`src/rtl/mips_multicycle_controller_pkg.sv`:
```
// Shared definitions for the multicycle MIPS controller: opcode/funct
// constants, ALU codes, the FSM state type and the per-state control word.
package mips_pkg;

    localparam logic [5:0] OP_RTYPE = 6'b000000;
    localparam logic [5:0] OP_LW    = 6'b100011;
    localparam logic [5:0] OP_SW    = 6'b101011;
    localparam logic [5:0] OP_BEQ   = 6'b000100;
    localparam logic [5:0] OP_BNE   = 6'b000101;
    localparam logic [5:0] OP_ADDI  = 6'b001000;
    localparam logic [5:0] OP_J     = 6'b000010;

    localparam logic [5:0] F_ADD = 6'b100000;
    localparam logic [5:0] F_SUB = 6'b100010;
    localparam logic [5:0] F_AND = 6'b100100;
    localparam logic [5:0] F_OR  = 6'b100101;
    localparam logic [5:0] F_SLT = 6'b101010;

    localparam logic [2:0] ALU_ADD = 3'b010;
    localparam logic [2:0] ALU_SUB = 3'b110;
    localparam logic [2:0] ALU_AND = 3'b000;
    localparam logic [2:0] ALU_OR  = 3'b001;
    localparam logic [2:0] ALU_SLT = 3'b111;

    localparam logic [1:0] ALUOP_ADD   = 2'b00;
    localparam logic [1:0] ALUOP_SUB   = 2'b01;
    localparam logic [1:0] ALUOP_FUNCT = 2'b10;

    typedef enum logic [3:0] {
        FETCH    = 4'd0,
        DECODE   = 4'd1,
        MEMADR   = 4'd2,
        MEMRD    = 4'd3,
        MEMWB    = 4'd4,
        MEMWR    = 4'd5,
        EXECUTE  = 4'd6,
        ALUWB    = 4'd7,
        BRANCH   = 4'd8,
        ADDIEXEC = 4'd9,
        ADDIWB   = 4'd10,
        JUMP     = 4'd11
    } state_t;

    // fetchwr marks FETCH: irwrite and the fetch PC update are both gated by
    // mem_ready outside the register, so they track the handshake same-cycle.
    typedef struct packed {
        logic       memwrite;
        logic       iord;
        logic       fetchwr;
        logic       regdst;
        logic       memtoreg;
        logic       regwrite;
        logic       alusrca;
        logic [1:0] alusrcb;
        logic [1:0] pcsrc;
        logic [1:0] aluop;
        logic       pcwrite;
        logic       branch;
    } ctrl_t;

    // Moore control word for a state; anything not set here stays 0.
    function automatic ctrl_t state_ctrl(state_t s);
        ctrl_t c;
        c = '0;
        case (s)
            FETCH: begin
                c.fetchwr = 1'b1;
                c.alusrcb = 2'b01;
            end
            DECODE: begin
                c.alusrcb = 2'b11;
            end
            MEMADR: begin
                c.alusrca = 1'b1;
                c.alusrcb = 2'b10;
            end
            MEMRD: begin
                c.iord = 1'b1;
            end
            MEMWB: begin
                c.memtoreg = 1'b1;
                c.regwrite = 1'b1;
            end
            MEMWR: begin
                c.iord     = 1'b1;
                c.memwrite = 1'b1;
            end
            EXECUTE: begin
                c.alusrca = 1'b1;
                c.aluop   = ALUOP_FUNCT;
            end
            ALUWB: begin
                c.regdst   = 1'b1;
                c.regwrite = 1'b1;
            end
            BRANCH: begin
                c.alusrca = 1'b1;
                c.aluop   = ALUOP_SUB;
                c.pcsrc   = 2'b01;
                c.branch  = 1'b1;
            end
            ADDIEXEC: begin
                c.alusrca = 1'b1;
                c.alusrcb = 2'b10;
            end
            ADDIWB: begin
                c.regwrite = 1'b1;
            end
            JUMP: begin
                c.pcsrc   = 2'b10;
                c.pcwrite = 1'b1;
            end
            default: c = '0;
        endcase
        return c;
    endfunction

endpackage

```
`src/rtl/mips_multicycle_controller_aludec.sv`:
```
// ALU decoder: maps the FSM's aluop and the instruction funct field to the
// ALU control code, flagging functs the ALU does not implement.
module mips_aludec
    import mips_pkg::*;
#(
    parameter int FUNCTW = 6,
    parameter int ALUCW  = 3
) (
    input  logic [1:0]        aluop,
    input  logic [FUNCTW-1:0] funct,
    output logic [ALUCW-1:0]  alucontrol,
    output logic              bad_funct
);

    // Unknown functs fall back to add so the instruction still completes.
    always_comb begin
        alucontrol = ALU_ADD;
        bad_funct  = 1'b0;
        case (aluop)
            ALUOP_SUB: alucontrol = ALU_SUB;
            ALUOP_FUNCT: begin
                case (funct)
                    F_ADD:   alucontrol = ALU_ADD;
                    F_SUB:   alucontrol = ALU_SUB;
                    F_AND:   alucontrol = ALU_AND;
                    F_OR:    alucontrol = ALU_OR;
                    F_SLT:   alucontrol = ALU_SLT;
                    default: bad_funct  = 1'b1;
                endcase
            end
            default: alucontrol = ALU_ADD;
        endcase
    end

endmodule

```
`src/rtl/mips_multicycle_controller.sv`:
```
// Multicycle MIPS control unit: a Moore FSM sequencing each instruction over
// 3-5 cycles with a memory-ready wait handshake and illegal-opcode flagging.
// Optional macro MIPS_BNE_EN adds bne (branch when not zero).
module mips_multicycle_controller
    import mips_pkg::*;
#(
    parameter int OPW    = 6,
    parameter int FUNCTW = 6,
    parameter int ALUCW  = 3
) (
    input  logic              clk,
    input  logic              reset,
    input  logic [OPW-1:0]    op,
    input  logic [FUNCTW-1:0] funct,
    input  logic              zero,
    input  logic              mem_ready,
    output logic              memwrite,
    output logic              iord,
    output logic              irwrite,
    output logic              regdst,
    output logic              memtoreg,
    output logic              regwrite,
    output logic              alusrca,
    output logic [1:0]        alusrcb,
    output logic [1:0]        pcsrc,
    output logic              pcen,
    output logic [ALUCW-1:0]  alucontrol,
    output logic              illegal,
    output logic [3:0]        state_o
);

    state_t state;
    state_t nextstate;
    ctrl_t  ctl;
    logic   isstore;
    logic   legalop;
    logic   branchcond;
    logic   badfunct;
    logic   fetchgo;

`ifdef MIPS_BNE_EN
    logic   isbne;
`endif

    // Opcodes this controller can sequence; anything else is flagged in DECODE.
    always_comb begin
        legalop = 1'b0;
        case (op)
            OP_LW, OP_SW, OP_RTYPE, OP_BEQ, OP_ADDI, OP_J: legalop = 1'b1;
`ifdef MIPS_BNE_EN
            OP_BNE: legalop = 1'b1;
`endif
            default: legalop = 1'b0;
        endcase
    end

    // Next-state logic; op is only consulted in DECODE, lw/sw choice uses the tag.
    always_comb begin
        nextstate = FETCH;
        case (state)
            FETCH:  nextstate = mem_ready ? DECODE : FETCH;
            DECODE: begin
                case (op)
                    OP_LW, OP_SW: nextstate = MEMADR;
                    OP_RTYPE:     nextstate = EXECUTE;
                    OP_BEQ:       nextstate = BRANCH;
`ifdef MIPS_BNE_EN
                    OP_BNE:       nextstate = BRANCH;
`endif
                    OP_ADDI:      nextstate = ADDIEXEC;
                    OP_J:         nextstate = JUMP;
                    default:      nextstate = FETCH;
                endcase
            end
            MEMADR:   nextstate = isstore ? MEMWR : MEMRD;
            MEMRD:    nextstate = mem_ready ? MEMWB : MEMRD;
            MEMWB:    nextstate = FETCH;
            MEMWR:    nextstate = mem_ready ? FETCH : MEMWR;
            EXECUTE:  nextstate = ALUWB;
            ALUWB:    nextstate = FETCH;
            BRANCH:   nextstate = FETCH;
            ADDIEXEC: nextstate = ADDIWB;
            ADDIWB:   nextstate = FETCH;
            JUMP:     nextstate = FETCH;
            default:  nextstate = FETCH;
        endcase
    end

    // State register with the control word registered alongside it, plus the
    // instruction tags captured in DECODE so later states never look at op.
    always_ff @(posedge clk) begin
        if (reset) begin
            state   <= FETCH;
            ctl     <= state_ctrl(FETCH);
            isstore <= 1'b0;
`ifdef MIPS_BNE_EN
            isbne   <= 1'b0;
`endif
        end else begin
            state <= nextstate;
            ctl   <= state_ctrl(nextstate);
            if (state == DECODE) begin
                isstore <= (op == OP_SW);
`ifdef MIPS_BNE_EN
                isbne   <= (op == OP_BNE);
`endif
            end
        end
    end

`ifdef MIPS_BNE_EN
    assign branchcond = isbne ? ~zero : zero;
`else
    assign branchcond = zero;
`endif

    mips_aludec #(
        .FUNCTW(FUNCTW),
        .ALUCW (ALUCW)
    ) u_aludec (
        .aluop     (ctl.aluop),
        .funct     (funct),
        .alucontrol(alucontrol),
        .bad_funct (badfunct)
    );

    assign fetchgo  = ctl.fetchwr & mem_ready;
    assign memwrite = ctl.memwrite;
    assign iord     = ctl.iord;
    assign irwrite  = fetchgo;
    assign regdst   = ctl.regdst;
    assign memtoreg = ctl.memtoreg;
    assign regwrite = ctl.regwrite;
    assign alusrca  = ctl.alusrca;
    assign alusrcb  = ctl.alusrcb;
    assign pcsrc    = ctl.pcsrc;
    assign pcen     = fetchgo | ctl.pcwrite | (ctl.branch & branchcond);
    assign illegal  = ((state == DECODE) & ~legalop) | badfunct;
    assign state_o  = state;

endmodule

```
`config.mk`:
```
export PLATFORM = ihp-sg13g2
export DESIGN_NAME = mips_multicycle_controller
export DESIGN_NICKNAME = d
export VERILOG_FILES = /design/src/rtl/mips_multicycle_controller_pkg.sv /design/src/rtl/mips_multicycle_controller_aludec.sv /design/src/rtl/mips_multicycle_controller.sv
export SDC_FILE = /design/constraint.sdc
export NUM_CORES = 1
export LEC_CHECK = 0
export BUFFER_PORTS_ARGS = -buffer_cell sg13g2_buf_2
export CAP_MARGIN = 25
export CORE_UTILIZATION = 47
export DETAILED_ROUTE_END_ITERATION = 10
export PLACE_DENSITY = 0.73
export REMOVE_ABC_BUFFERS = 1
export SLEW_MARGIN = 20
export SYNTH_ARGS = -nofsm -noshare
export SYNTH_HDL_FRONTEND = slang
export SYNTH_SLANG_ARGS = --single-unit
```
`constraint.sdc`:
```
create_clock -name clk -period 1 [get_ports clk]
set_input_delay 0.05 -clock clk [delete_from_list [all_inputs] [get_ports clk]]
set_output_delay 0.05 -clock clk [all_outputs]
set_load 0.05 [all_outputs]
```
# [After elaboration in Yosys (flattened, before gate mapping)]
# Index checks and enable logic that the tools add are counted.
[totals] regBits=20 inputBits=16 word_cells=83
[op_classes] n_eq_ne=29 n_mux=23 bitwise=7 reduce_logical=10
[op_table] op="== test 6 bit, second input constant" n=7
[op_table] op="one-hot mux 4 bit (7 select lines)" n=1
[op_table] op="== test 4 x 3 -> 1 bit, second input constant" n=6
[op_table] op="== test 4 bit, second input constant" n=5
[op_table] op="one-hot mux 4 bit (5 select lines)" n=1
[op_table] op="== test 4 x 2 -> 1 bit, second input constant" n=4
[op_table] op="two-way mux 1 bit" n=13
[op_table] op="one-hot mux 3 bit (4 select lines)" n=1
[op_table] op="two-way mux 3 bit" n=3
[op_table] op="== test 4 x 1 -> 1 bit, second input constant" n=2
[op_table] op="logical NOT 4 bit" n=2
[op_table] op="one-hot mux 2 bit (2 select lines)" n=2
[op_table] op="== test 6 x 2 -> 1 bit, second input constant" n=1
[op_table] op="== test 6 x 3 -> 1 bit, second input constant" n=1
[op_table] op="== test 6 x 4 -> 1 bit, second input constant" n=1
[op_table] op="logical NOT 6 bit" n=1
[op_table] op="one-hot mux 2 bit (3 select lines)" n=1
[op_table] op="one-hot mux 3 bit (2 select lines)" n=1
[op_table] op="OR reduction 2 bit" n=3
[op_table] op="OR reduction 6 bit" n=1
[op_table] op="OR reduction 5 bit" n=1
[op_table] op="OR reduction 4 bit" n=1
[op_table] op="bitwise AND 1 bit" n=3
[op_table] op="bitwise OR 1 bit" n=3
[op_table] op="other kinds (4)" n=4

# [Depth between registers and ports, before layout]
# Gate-level depths: netlist of run 1.
[depth] word_depth=7 ltp_mapped=7 depth_no_buf=6

# [Hierarchy]
# Synthesis of run 1 repeated with hierarchy kept, for this count alone.
[hier_totals] cells_unflattened=141 area_unflattened_um2=2208.0
[by_module_without_submodules] mod="mips_multicycle_controller" n_inst=1 cells_each=124 area_each_um2=2052.0 seq_area_each_um2=979.8
[by_module_without_submodules] mod="mips_aludec" n_inst=1 cells_each=17 area_each_um2=156.0 seq_area_each_um2=0.0

# [Worst setup path after synthesis of run 1]
# OpenSTA, ideal clock, no wires.
[synth_timing] path_kind="register -> register" startpoint="register state[2] (netlist: state_o[2])" endpoint="register ctl, in the netlist alusrca" arrival_time_ns=1.174 required_ns=0.874 setup_slack_ns=-0.301 path_stages_with_launch=8 n_path_buf=1 synth_period_minus_slack_ns=1.301 cell_sequence="dfrbpq_1 > buf_8 > nand2b_2 > nor4_2 > a221oi_1 > nand3b_1 > a21o_1 > a21oi_1"
[synth_between] elab_chain_cells=5
[synth_lines] item="start, declared" line_no="mips_multicycle_controller.sv:32" source="state_t state;"
[synth_lines] item="start signal, assigned" line_no="mips_multicycle_controller.sv:100" source="state <= nextstate;"
[synth_lines] item="== test 4 bit (tied with other cells)" line_no="mips_multicycle_controller.sv:60" source="case (state)"
[synth_lines] item="one-hot mux 4 bit (7 select lines) (*)" line_no="mips_multicycle_controller.sv:60"
[synth_lines] item="== test 4 bit (tied with other cells)" line_no="mips_multicycle_controller_pkg.sv:65" source="case (s)"
[synth_lines] item="OR reduction 4 bit (no source line) (*)"
[synth_lines] item="two-way mux 1 bit (*)" line_no="mips_multicycle_controller_pkg.sv:65"
[synth_lines] item="end signal, assigned" line_no="mips_multicycle_controller.sv:94" source="ctl <= state_ctrl(FETCH);"
[synth_lines] item="end signal, assigned" line_no="mips_multicycle_controller.sv:101" source="ctl <= state_ctrl(nextstate);"
[synth_lines] item="end, declared" line_no="mips_multicycle_controller.sv:34" source="ctrl_t ctl;"
# Mark *: on every way between the ends. The rest lies on a longest branch, timed or not.
# A chain may end at the register's enable or synchronous reset.

# [Worst setup path after layout of run 1]
[layout_timing] startpoint="register state[1] (netlist: state_o[1])" endpoint="register ctl, in the netlist alusrca"
# Same word-level chain as after synthesis.

==> run summary, run 1 <==
The logs give 5080 um for the total detailed-routing wirelength and 5 for the TritonCTS buffer count. By startpoint and endpoint, the worst setup path is classified as reg2reg. The synthesized netlist contains 32 unique library cells.

Along the worst path, the maximum fanout reaches 5. By count the netlist is led by sg13g2_dfrbpq_1 (20), sg13g2_nor3_1 (11), sg13g2_a21oi_1 (10). The share of the clock period used by the worst path works out to 122%. After detailed routing, the number of remaining DRC violations is 0. Setup violations remaining at the end of the flow were counted as 15. The overall fraction of global-route tracks in use was 6.99%.

In this run the clock root is driven by a sg13g2_buf_2. Data required time of the worst path: 1070 ps. The final number of max-transition violations was 0. For the detailed placer's ending HPWL, the log shows 4030 um. Shortest clock period the worst path allows after layout: 1220 ps. Counting flops and latches in the post-synthesis netlist gives 20.

The H-tree was split into 2 levels. The run gives 4 as the number of iterations in the first detailed-routing pass. The violation count after the first detailed-route iteration is 177, and the initial core utilization is 49.3%. From synthesis to final layout, the design area changed by 38.0%.

Of the post-synthesis cell area, the part taken by muxes is 0.858%. The analysis attributes to cell leakage a power of 104 nW. Entering global routing, the biggest net connects 9 pins. The final reports fail on negative setup slack. For this design the top-level I/O count stands at 36. Top flip-flop cell by instance count after synthesis: sg13g2_dfrbpq_1.

The flow ran to the end, but the final reports show violations. For the max-fanout violation count, the log shows 0. Counting the fill cells in the layout gives 215.

TritonCTS built the clock tree. The biggest cell delay along the critical path came out at 300 ps. Dividing the detail-routed wire length by the instance count gives 22.7 um. The tools report the startpoint type of the worst setup path as a flip-flop. The run gives 0 as the number of nets with antenna violations after routing. The first global-routing pass estimated 7750 um of wire. For the maximum number of buffers from clock root to sink, the log shows 2.

After routing, the total negative slack on setup checks comes to -1900 ps. Ranked by total cell area, the synthesized netlist is headed by sg13g2_dfrbpq_1 (46%), sg13g2_nor3_1 (4.7%), sg13g2_a21oi_1 (4.3%). The transition time at the pin with the least slew margin is 326 ps, and the fraction of layout instances using a drive strength above 1 is 29.5%. The number of vias after detailed routing is 1267, and the die height is 102 um. The cell count after synthesis came out at 134. The final worst slack is -217 ps. Setup repair after global routing could not meet its margin everywhere. In this run, placement finished with an instance count of 214. Clock-pin slew was measured on the worst setup and hold paths at 70 ps. The worst hold-check path type was in2reg. The complex-gate fraction of the synthesized area is 16.4%. Summed over all instances, the cell type with the most area after synthesis is sg13g2_dfrbpq_1. The most common cell in the synthesized netlist is sg13g2_dfrbpq_1. For the initial antenna violation count, the log shows 0. Prior to clock tree synthesis, the placed netlist has a worst setup slack of -184 ps.

The synthesized netlist devotes 26.5% of its cell area to simple gates. The worst-case IR drop observed on VDD is 0.00573 V. In this run the power density over the cells is 537 nW/um2. The number of cells in the finished layout apart from fillers is 224. The die extent in x came out at 102 um.

The core region is 4290 um2. For this run the aggregate overflow at the end of global routing stands at 0. The critical path goes through or2_2 > nor4_2 > a221oi_1 > nand3b_1 > a21o_1 > a21oi_1. Based on the critical path, the design can be clocked at up to 822 MHz. Max-cap violations in this run came to 0. The count of buffers inserted at the top-level ports was 35. The run gives 0 as the number of tapcells. Final count of hold timing violations: 0. The warning count from the yosys run was 1.

Measured against its own limit, the worst slew margin works out to 87.0%. Cell type of the slowest stage on the worst timing path: sg13g2_a221oi_1. The sequential fraction of the synthesis area is 46.4%. The combined area of the multi-input logic cells came out at 996 um2. Buffers inserted to repair hold after CTS numbered 0. The congestion estimate from routability-driven global placement came to 0.508. STA classifies the critical path endpoint as a flip-flop. The mean post-synth cell area is 15.8 um2. The data arrival time of the worst path was 1290 ps; the die area was 10400 um2.

The number of rows in the core area was 17; the parity-gate share of the synthesized area counting xor and xnor cells was 1.37%. The critical path contains buffers and inverters numbering 0 combined. 0 antenna diodes ended up in the layout. The tools report the register area as 985 um2. In this design, the largest share of critical-path delay is due to compound AO/OA/AOI/OAI gates. In this run the cell area of the synthesized design comes to 2110 um2. For this run, the post-layout net count is 242. The via count of the first global-routing pass was 1204; the clock latency on the worst-skew pair was 200 ps. CTS saw 20 sinks. The number of vias per cell is 5.66. After synthesis, the largest area contributor takes up 46.4% of total cell area. On the final layout, the worst clock skew is 12.1 ps. Combinational family with the most area after synthesis: simple AND/OR/NAND/NOR gates.
## cells in the final DEF, fill, tap and decap left out, types with 2 or more instances in the layout
master           synthesis  routed
sg13g2_buf_2             0      44
sg13g2_buf_1             6      31
sg13g2_tiehi             1      20
sg13g2_dfrbpq_1         20      17
sg13g2_nor3_1           11       9
sg13g2_nand2b_1          9       8
sg13g2_inv_1             8       8
sg13g2_a21oi_1          10       8
sg13g2_o21ai_1           8       8
sg13g2_a21o_1            7       7
sg13g2_nor2_1            9       7
sg13g2_a22oi_1           6       6
sg13g2_nor2b_1           6       5
sg13g2_and2_1            5       5
sg13g2_nand3_1           5       5
sg13g2_buf_8             3       4
sg13g2_nor2_2            1       3
sg13g2_nand2_1           3       3
sg13g2_dfrbpq_2          0       3
sg13g2_nand2b_2          1       2
sg13g2_nor3_2            0       2
sg13g2_a221oi_1          2       2
sg13g2_a21oi_2           0       2
sg13g2_buf_4             1       2
## stage by stage
step	hold WS [ps]	util (%)	power, mW	cell area [um2]
3_3_place_gp	228	63.7	1.28	2730
4_1_cts	16.1	67.5	1.56	2890
6_report	19.9	68.0	1.57	2920
3_5_place_dp	228	63.7	1.29	2730
2_1_floorplan	103	-	1.20	2120
5_1_grt	7.25	68.0	1.62	2920
## per-layer routing
layer	track usage [%]	wire (um)
Metal5	0	0
Metal4	0.328	471
Metal2	21.0	2890
Metal3	8.50	1710
## cell families after synthesis
family          Yosys count
flops                    20
other cells               1
simple gates             59
mux                       1
buf+inv                  18
compound gates           33
xor+xnor                  2
## final timing paths
| path | from | end | slack, ps | cells after the start |
|---|---|---|---|---|
| worst max-delay path | state_o[1]$_SDFF_PP0_ | alusrca$_SDFF_PP0_ | -220 | 6 |
| worst min-delay path | reset | regwrite$_SDFF_PP0_ | 20 | 2 |
| worst max register to register | state_o[1]$_SDFF_PP0_ | alusrca$_SDFF_PP0_ | -220 | 6 |
| worst min register to register | isstore$_SDFFE_PP0P_ | isstore$_SDFFE_PP0P_ | 420 | 3 |
## report_power, final
group / internal [mW] / switching (mW)
sequential: 1.08 / 0.00516
combinational: 0.0807 / 0.119
clock: 0.0997 / 0.178
total: 1.26 / 0.302
## layout make-up
class                   count  area share [%]
repair buffers             76            24.1
tie cells                  20            4.98
multi-input cells          95            34.1
inverters                   8            1.49
flip-flops and latches     20            33.8
clock buffers               5            1.55
## state kept, by name, summed over array words and instances, names as in the netlist
register,cells
regdst,1
iord,1
state_o,4
ctl,5
pcsrc,2
memwrite,1
alusrca,1
isstore,1
memtoreg,1
regwrite,1
alusrcb,2
## what timing repair did
item	4_1_cts	5_1_grt
pin swaps	9	5
setup endpoints to repair	15	21
resized for setup	16	5
setup buffers	4	2
## worst register-to-register path, stage by stage, from the launching register on
cell             delay, ps
sg13g2_dfrbpq_2        230
sg13g2_or2_2           120
sg13g2_nor4_2           40
sg13g2_a221oi_1        300
sg13g2_nand3b_1        170
sg13g2_a21o_1          160
sg13g2_a21oi_1          70
Power figures use the tool's default switching activity.
==> run 2: changes to the inputs <==
BUFFER_PORTS_ARGS = -buffer_cell sg13g2_buf_4   (was -buffer_cell sg13g2_buf_2)
CELL_PAD_IN_SITES_DETAIL_PLACEMENT = 0   (was not set)
CELL_PAD_IN_SITES_GLOBAL_PLACEMENT = 2   (was not set)
CORE_ASPECT_RATIO = 1.4   (was not set)
CORE_UTILIZATION = 30   (was 47)
PLACE_DENSITY = 0.74   (was 0.73)
==> run 2 against run 1 <==
  * Clock power increased by 27%
  * Routed wire length down 8.7%
  * Fmax increased by 2.4%
  * Clock skew is 8.7 ps lower
  * The run still ends with negative setup slack unresolved
  * Via count down 9.5%
  * Power up 6.0%
  * Non-clock buffer count is 2 lower
==> run summary, run 2 (synthesized netlist as in run 1, its figures left out) <==
The most common cell after layout, fill and taps aside was sg13g2_buf_4 (was sg13g2_buf_2). The total power draw came out at 1.66 mW (was 1.57 mW). The fraction of layout instances using a drive strength above 1 is 29.7% (was 29.5%). The tools report the final design instance area without fill as 3090 um2 (was 2920 um2). Most used cells in the layout excluding fill and tap cells: sg13g2_buf_4 (40), sg13g2_buf_1 (28), sg13g2_tiehi (20) (was sg13g2_buf_2 (44), sg13g2_buf_1 (31), sg13g2_tiehi (20)).

For the headroom to the max-slew limit, the log shows 87.8% (was 87.0%). The transition time at the pin with the least slew margin was 305 ps (was 326 ps). The run gives 1162 (was 1204) as the via count of the first global-routing pass. The last weighted congestion value of the routability-driven placer came out at 0.494 (was 0.508). The number of vias per cell works out to 5.17 (was 5.66). The total clock sinks is 20 (unchanged), and the flip-flop count of the largest register after layout is 5 (unchanged).

The synthesis-to-finish area growth is 46.0% (was 38.0%). The count of buffers inserted at the top-level ports is 35 (unchanged). The data arrival time of the worst path was 1260 ps (was 1290 ps). The overall fraction of global-route tracks in use is 4.69% (was 6.99%), and the clock latency on the worst-skew pair is 180 ps (was 200 ps).

For the final count of hold timing violations, the log shows 0 (unchanged). Net count reported at finish: 240 (was 242). TritonCTS built the clock tree. The final worst slack was -189 ps (was -217 ps); the setup clock skew after layout was 3.41 ps (was 12.1 ps). The maximum fanout along the worst path is 5 (unchanged). The run finished, with violations left. The total setup violations reported at the end of the flow is 16 (was 15). The tools report the number of rows in the core area as 25 (was 17). The total detailed-routing wirelength came out at 4630 um (was 5080 um). The global-route congestion overflow total is 0 (unchanged). The number of iterations in the first detailed-routing pass was 4 (unchanged). The TritonCTS buffer count was 5 (unchanged). The die height came out at 134 um (was 102 um). Master cell of the clock root buffer: sg13g2_buf_4 (was sg13g2_buf_2). Worst supply voltage drop on vdd: 0.00417 V (was 0.00573 V). The logs give 14200 um2 (was 10400 um2) for the die area and 2 (unchanged) for the maximum number of buffers from clock root to sink.

Failing checks: negative setup slack (unchanged). The shortest clock period the worst path allows after layout is 1190 ps (was 1220 ps). The initial antenna violation count was 0 (unchanged); the remaining routing DRC violations was 0 (unchanged). Number of nets with antenna violations after routing: 0 (unchanged). The number of top-level design ports is 36 (unchanged).

The register-to-register path setup slack is -190 ps (was -220 ps), and the post-place instance area is 2880 um2 (was 2730 um2). The number of max-capacitance violations reported was 0 (unchanged). The tools report the H-tree level count as 2 (unchanged). Average detailed-routed wire length per instance: 20.9 um (was 22.7 um).

For the max-fanout violation count, the log shows 0 (unchanged). The power density over cell area was 538 nW/um2 (was 537 nW/um2); the final number of max-transition violations was 0 (unchanged). The maximum operating frequency is 841 MHz (was 822 MHz), and the global-route wire length before repair is 7030 um (was 7750 um). The run gives 49 (was 177) as the violation count after the first detailed-route iteration. The die extent in x works out to 106 um (was 102 um). The top register by number of flip-flops is ctl (unchanged). The worst hold margin was 28.9 ps (was 19.9 ps). The maximum number of pins on one net before global-route repair was 9 (unchanged); the number of tapcells was 0 (unchanged). The initial core utilization is 31.7% (was 49.3%), and the core box area is 6670 um2 (was 4290 um2).

Count of fill cells added during filler insertion: 426 (was 215). The run gives 239 nW (was 104 nW) as the cell leakage power. The worst hold-check path type is in2reg (unchanged).

The share of the clock period used by the worst path works out to 119% (was 122%). The data required time of the worst path is 1070 ps (about the same). The path type of the worst setup path is reg2reg (unchanged).

The startpoint type of the worst setup path was a flip-flop (unchanged). Setup repair after global routing could not meet its margin everywhere. The count of antenna diodes in the layout was 0 (unchanged).

The cts-stage hold buffer count was 0 (unchanged). Clock-pin slew on the worst setup and hold paths: 40 ps (was 70 ps). The tools report the critical path endpoint category as a flip-flop (unchanged). The logs give 1147 (was 1267) for the number of vias after detailed routing and 3760 um (was 4030 um) for the detailed placer's ending HPWL.
## run 2: worst paths after layout
path / from / end / cells past startpoint
worst max-delay path: state_o[1]$_SDFF_PP0_ / alusrcb[0]$_SDFF_PP1_ / 8
worst min-delay path: reset / isstore$_SDFFE_PP0P_ / 2
worst max register to register: state_o[1]$_SDFF_PP0_ / alusrcb[0]$_SDFF_PP1_ / 8
worst min register to register: isstore$_SDFFE_PP0P_ / isstore$_SDFFE_PP0P_ / 3
## run 2: layer usage
| metal | vias to the layer above | wire length [um] | global-route usage, % |
|---|---|---|---|
| Metal5 | - | 0 | 0 |
| Metal3 | 12 | 1790 | 6.96 |
| Metal1 | 636 | - | - |
| Metal4 | 0 | 58 | 0 |
| Metal2 | 499 | 2780 | 12.4 |
## run 2: layout make-up
class	instances	area, um2	share of cell area [%]
inverter	8	43.5	1.41
sequential	20	985	31.9
timing repair buffer	74	855	27.7
clock buffer	5	72.6	2.35
tie	20	145	4.70
multi-input combinational	95	985	31.9
## run 2: power by group
part | internal [mW] | switching, mW | total (mW)
logic | 0.0972 | 0.117 | 0.214
registers | 1.09 | 0.00412 | 1.09
clock network | 0.184 | 0.168 | 0.352
total | 1.37 | 0.289 | 1.66
## run 2: what timing repair did
item	4_1_cts	5_1_grt
setup buffers	2	7
resized for setup	7	10
setup endpoints to repair	15	16
pin swaps	2	14
## run 2: stage by stage
stage	setup TNS (ps)	worst slack [ps]	cells	utilization (%)
2_1_floorplan	-2560	-317	143	-
3_3_place_gp	-1460	-170	209	43.3
3_5_place_dp	-1480	-176	209	43.3
4_1_cts	-1520	-183	216	45.0
5_1_grt	-2810	-269	222	46.3
6_report	-1570	-189	222	46.3
## run 2: worst max-delay path, cell delays in order, from the launching register on
cell	delay (ps)
sg13g2_dfrbpq_2	200
sg13g2_buf_8	80
sg13g2_xnor2_1	100
sg13g2_a221oi_1	210
sg13g2_buf_1	130
sg13g2_a21oi_2	40
sg13g2_o21ai_1	110
sg13g2_o21ai_1	110
sg13g2_nand2b_1	90
==> run 3: changes to the inputs <==
CORE_UTILIZATION = 33   (was 30)
CTS_CLUSTER_DIAMETER = 30   (was not set)
PLACE_DENSITY = 0.77   (was 0.74)
clock period = 1.2 ns   (was 1 ns; I/O delays follow)
==> run 3 against run 2 <==
  * The run now ends clean
  * Via count shrank 4.0%
  * Die area fell by 6.5%
  * Core utilization grew 2.3 points
  * Fmax is 3.1% higher
  * Worst hold slack improved by 2.2 ps
  * Routed wire length decreased by 3.2%
  * Combinational power decreased by 20%
  * Critical path depth down 1
  * Register-to-register slack better by 240 ps
  * Largest power group unchanged
==> run summary, run 3 (synthesized netlist as in run 1, its figures left out) <==
The global-route congestion overflow total is 0 (unchanged), and the violation count after the first detailed-route iteration is 55 (was 49). Share of the clock period used by the worst path: 96.1% (was 119%). Initial core utilization: 34.7% (was 31.7%). The start of the worst register-to-register path was state_o[1]$_SDFF_PP0_ (unchanged). The count of antenna diodes in the layout is 0 (unchanged). The flip-flop count of the largest register after layout is 5 (unchanged). The number of placed instances, taps included was 194 (was 209). For the number of vias after detailed routing, the log shows 1101 (was 1147). The number of iterations in the first detailed-routing pass was 4 (unchanged). The origin of the worst min-delay path was reset (unchanged). The transition time at the pin with the least slew margin is 281 ps (was 305 ps). The logs give 0 (unchanged) for the number of tapcells and 0 (unchanged) for the final count of hold timing violations.

The power density over cell area works out to 468 nW/um2 (was 538 nW/um2). The biggest cell delay along the critical path is 200 ps (was 210 ps). Critical path endpoint category: a flip-flop (unchanged). Startpoint type of the worst setup path: a flip-flop (unchanged).

Maximum number of pins on one net before global-route repair: 9 (unchanged). The cell leakage power came out at 208 nW (was 239 nW). The via count of the first global-routing pass came out at 1031 (was 1162).

The tools report the core box area as 6100 um2 (was 6670 um2). The run gives 5 (unchanged) as the TritonCTS buffer count. The average detailed-routed wire length per instance was 21.6 um (was 20.9 um). The headroom to the max-slew limit was 88.8% (was 87.8%).

The number of max-capacitance violations reported is 0 (unchanged), and the last weighted congestion value of the routability-driven placer is 0.492 (was 0.494). The run gives 4.81% (was 4.69%) as the overall fraction of global-route tracks in use. For the max-fanout violation count, the log shows 0 (unchanged). The shortest clock period the worst path allows after layout is 1150 ps (was 1190 ps). The cell with the most instances on the worst path is sg13g2_a21o_1 (was sg13g2_o21ai_1). The run gives 0 (unchanged) as the initial antenna violation count.

The maximum number of buffers from clock root to sink was 2 (unchanged). The flow ran to the end, and the final reports show no timing, DRC or antenna violations. The run gives 3690 um (was 3760 um) as the detailed placer's ending HPWL. The cts-stage hold buffer count was 0 (unchanged); the total setup violations reported at the end of the flow was 0 (was 16). Most used cells in the layout excluding fill and tap cells: sg13g2_buf_4 (40), sg13g2_tiehi (20), sg13g2_buf_1 (20) (was sg13g2_buf_4 (40), sg13g2_buf_1 (28), sg13g2_tiehi (20)).

Setup repair after global routing could not meet its margin everywhere. The fraction of layout instances using a drive strength above 1 is 27.9% (was 29.7%). The worst hold-check path type is in2reg (unchanged). The tools report the die area as 13300 um2 (was 14200 um2).

The setup clock skew after layout is 3.30 ps (was 3.41 ps), and the number of vias per cell is 5.29 (was 5.17). The run gives 0 (unchanged) as the remaining routing DRC violations. The run gives 1260 ps (was 1070 ps) as the data required time of the worst path. The global-route wire length before repair is 6880 um (was 7030 um), and the count of buffers inserted at the top-level ports is 35 (unchanged).

The clock latency on the worst-skew pair was 190 ps (was 180 ps). The number of nets with antenna violations after routing was 0 (unchanged). The most common cell after layout, fill and taps aside is sg13g2_buf_4 (unchanged). For the total clock sinks, the log shows 20 (unchanged). The die extent in x came out at 103 um (was 106 um). The master cell of the clock root buffer was sg13g2_buf_4 (unchanged). The maximum fanout along the worst path works out to 5 (unchanged). The number of top-level design ports came out at 36 (unchanged). The total negative slack for setup checks is 0 ps (was -1570 ps), and the worst supply voltage drop on vdd is 0.00239 V (was 0.00417 V). Cell type of the slowest stage on the worst timing path: sg13g2_dfrbpq_2 (was sg13g2_a221oi_1). The run gives 208 (was 222) as the number of cells in the finished layout apart from fillers. The die height is 130 um (was 134 um). Top register by number of flip-flops: ctl (unchanged). Net count reported at finish: 226 (was 240). The run gives 867 MHz (was 841 MHz) as the maximum operating frequency. The clock-pin slew on the worst setup and hold paths was 40 ps (about the same); the data arrival time of the worst path was 1220 ps (was 1260 ps). Path type of the worst setup path: reg2reg (unchanged). For the final worst slack, the log shows 46.7 ps (was -189 ps). For the number of rows in the core area, the log shows 24 (was 25). Worst hold margin: 31.1 ps (was 28.9 ps). The final core utilization is 48.5% (was 46.3%).

The worst-case setup slack after placement was -12.1 ps (was -176 ps). The final number of max-transition violations was 0 (unchanged). TritonCTS built the clock tree. Total detailed-routing wirelength: 4480 um (was 4630 um). The synthesis-to-finish area growth was 40.0% (was 46.0%); the H-tree level count was 2 (unchanged).

Critical path, cell by cell: or2_2 > nor4_2 > a221oi_1 > buf_1 > a21o_1 > a21o_1 > a21oi_1 (was buf_8 > xnor2_1 > a221oi_1 > buf_1 > a21oi_2 > o21ai_1 > o21ai_1 > nand2b_1). The startpoint of the worst setup timing path was state_o[1]$_SDFF_PP0_ (unchanged).
run 3: cell types whose count changed in the layout (fill, tap and decap cells not counted), sizes merged:
cell,previous run,this run
buf,79,65
run 3: worst max-delay path: cells and delay by family (launching register included):
family                 cells  cell delay [ps]
AOI/OAI and AO/OA          4              460
buffers and inverters      1              110
DFF                        1              200
and+or+nand+nor            2              270
run 3: worst paths after layout:
| path | cells after the start | end | slack [ps] |
|---|---|---|---|
| worst max-delay path | 7 | alusrca$_SDFF_PP0_ | 50 |
| worst min register to register | 3 | isstore$_SDFFE_PP0P_ | 410 |
| worst min-delay path | 2 | isstore$_SDFFE_PP0P_ | 30 |
| worst max register to register | 7 | alusrca$_SDFF_PP0_ | 50 |
run 3: cell type report:
| cell class | count | area [um2] |
|---|---|---|
| tie | 20 | 145 |
| timing repair buffer | 60 | 742 |
| inverter | 8 | 43.5 |
| multi-input combinational | 95 | 969 |
| sequential | 20 | 987 |
| fill | 391 | 3140 |
| clock buffer | 5 | 72.6 |
run 3: per-layer routing:
metal | track usage, % | wire length (um) | part of all wire [%]
Metal2 | 13.7 | 2600 | 58
Metal3 | 6.45 | 1660 | 37
Metal4 | 0 | 191 | 4.3
Metal5 | 0 | 23 | 0.51
run 3: power by group:
part	switching, mW	internal [mW]
combinational	0.0922	0.0787
clock	0.148	0.153
sequential	0.00388	0.908
total	0.244	1.14
run 3: repair_timing:
item / in CTS / in global routing
setup buffers: 0 / 10
resized for setup: 7 / 10
pin swaps: 0 / 10
setup endpoints to repair: 5 / 8
endpoints found under the hold margin: 0 / 0
run 3: through the flow:
step,area [um2],total power [mW]
floorplan,2120,1.00
global placement,2750,1.08
detailed placement,2750,1.08
CTS,2840,1.38
global route,2960,1.43
finish,2960,1.38
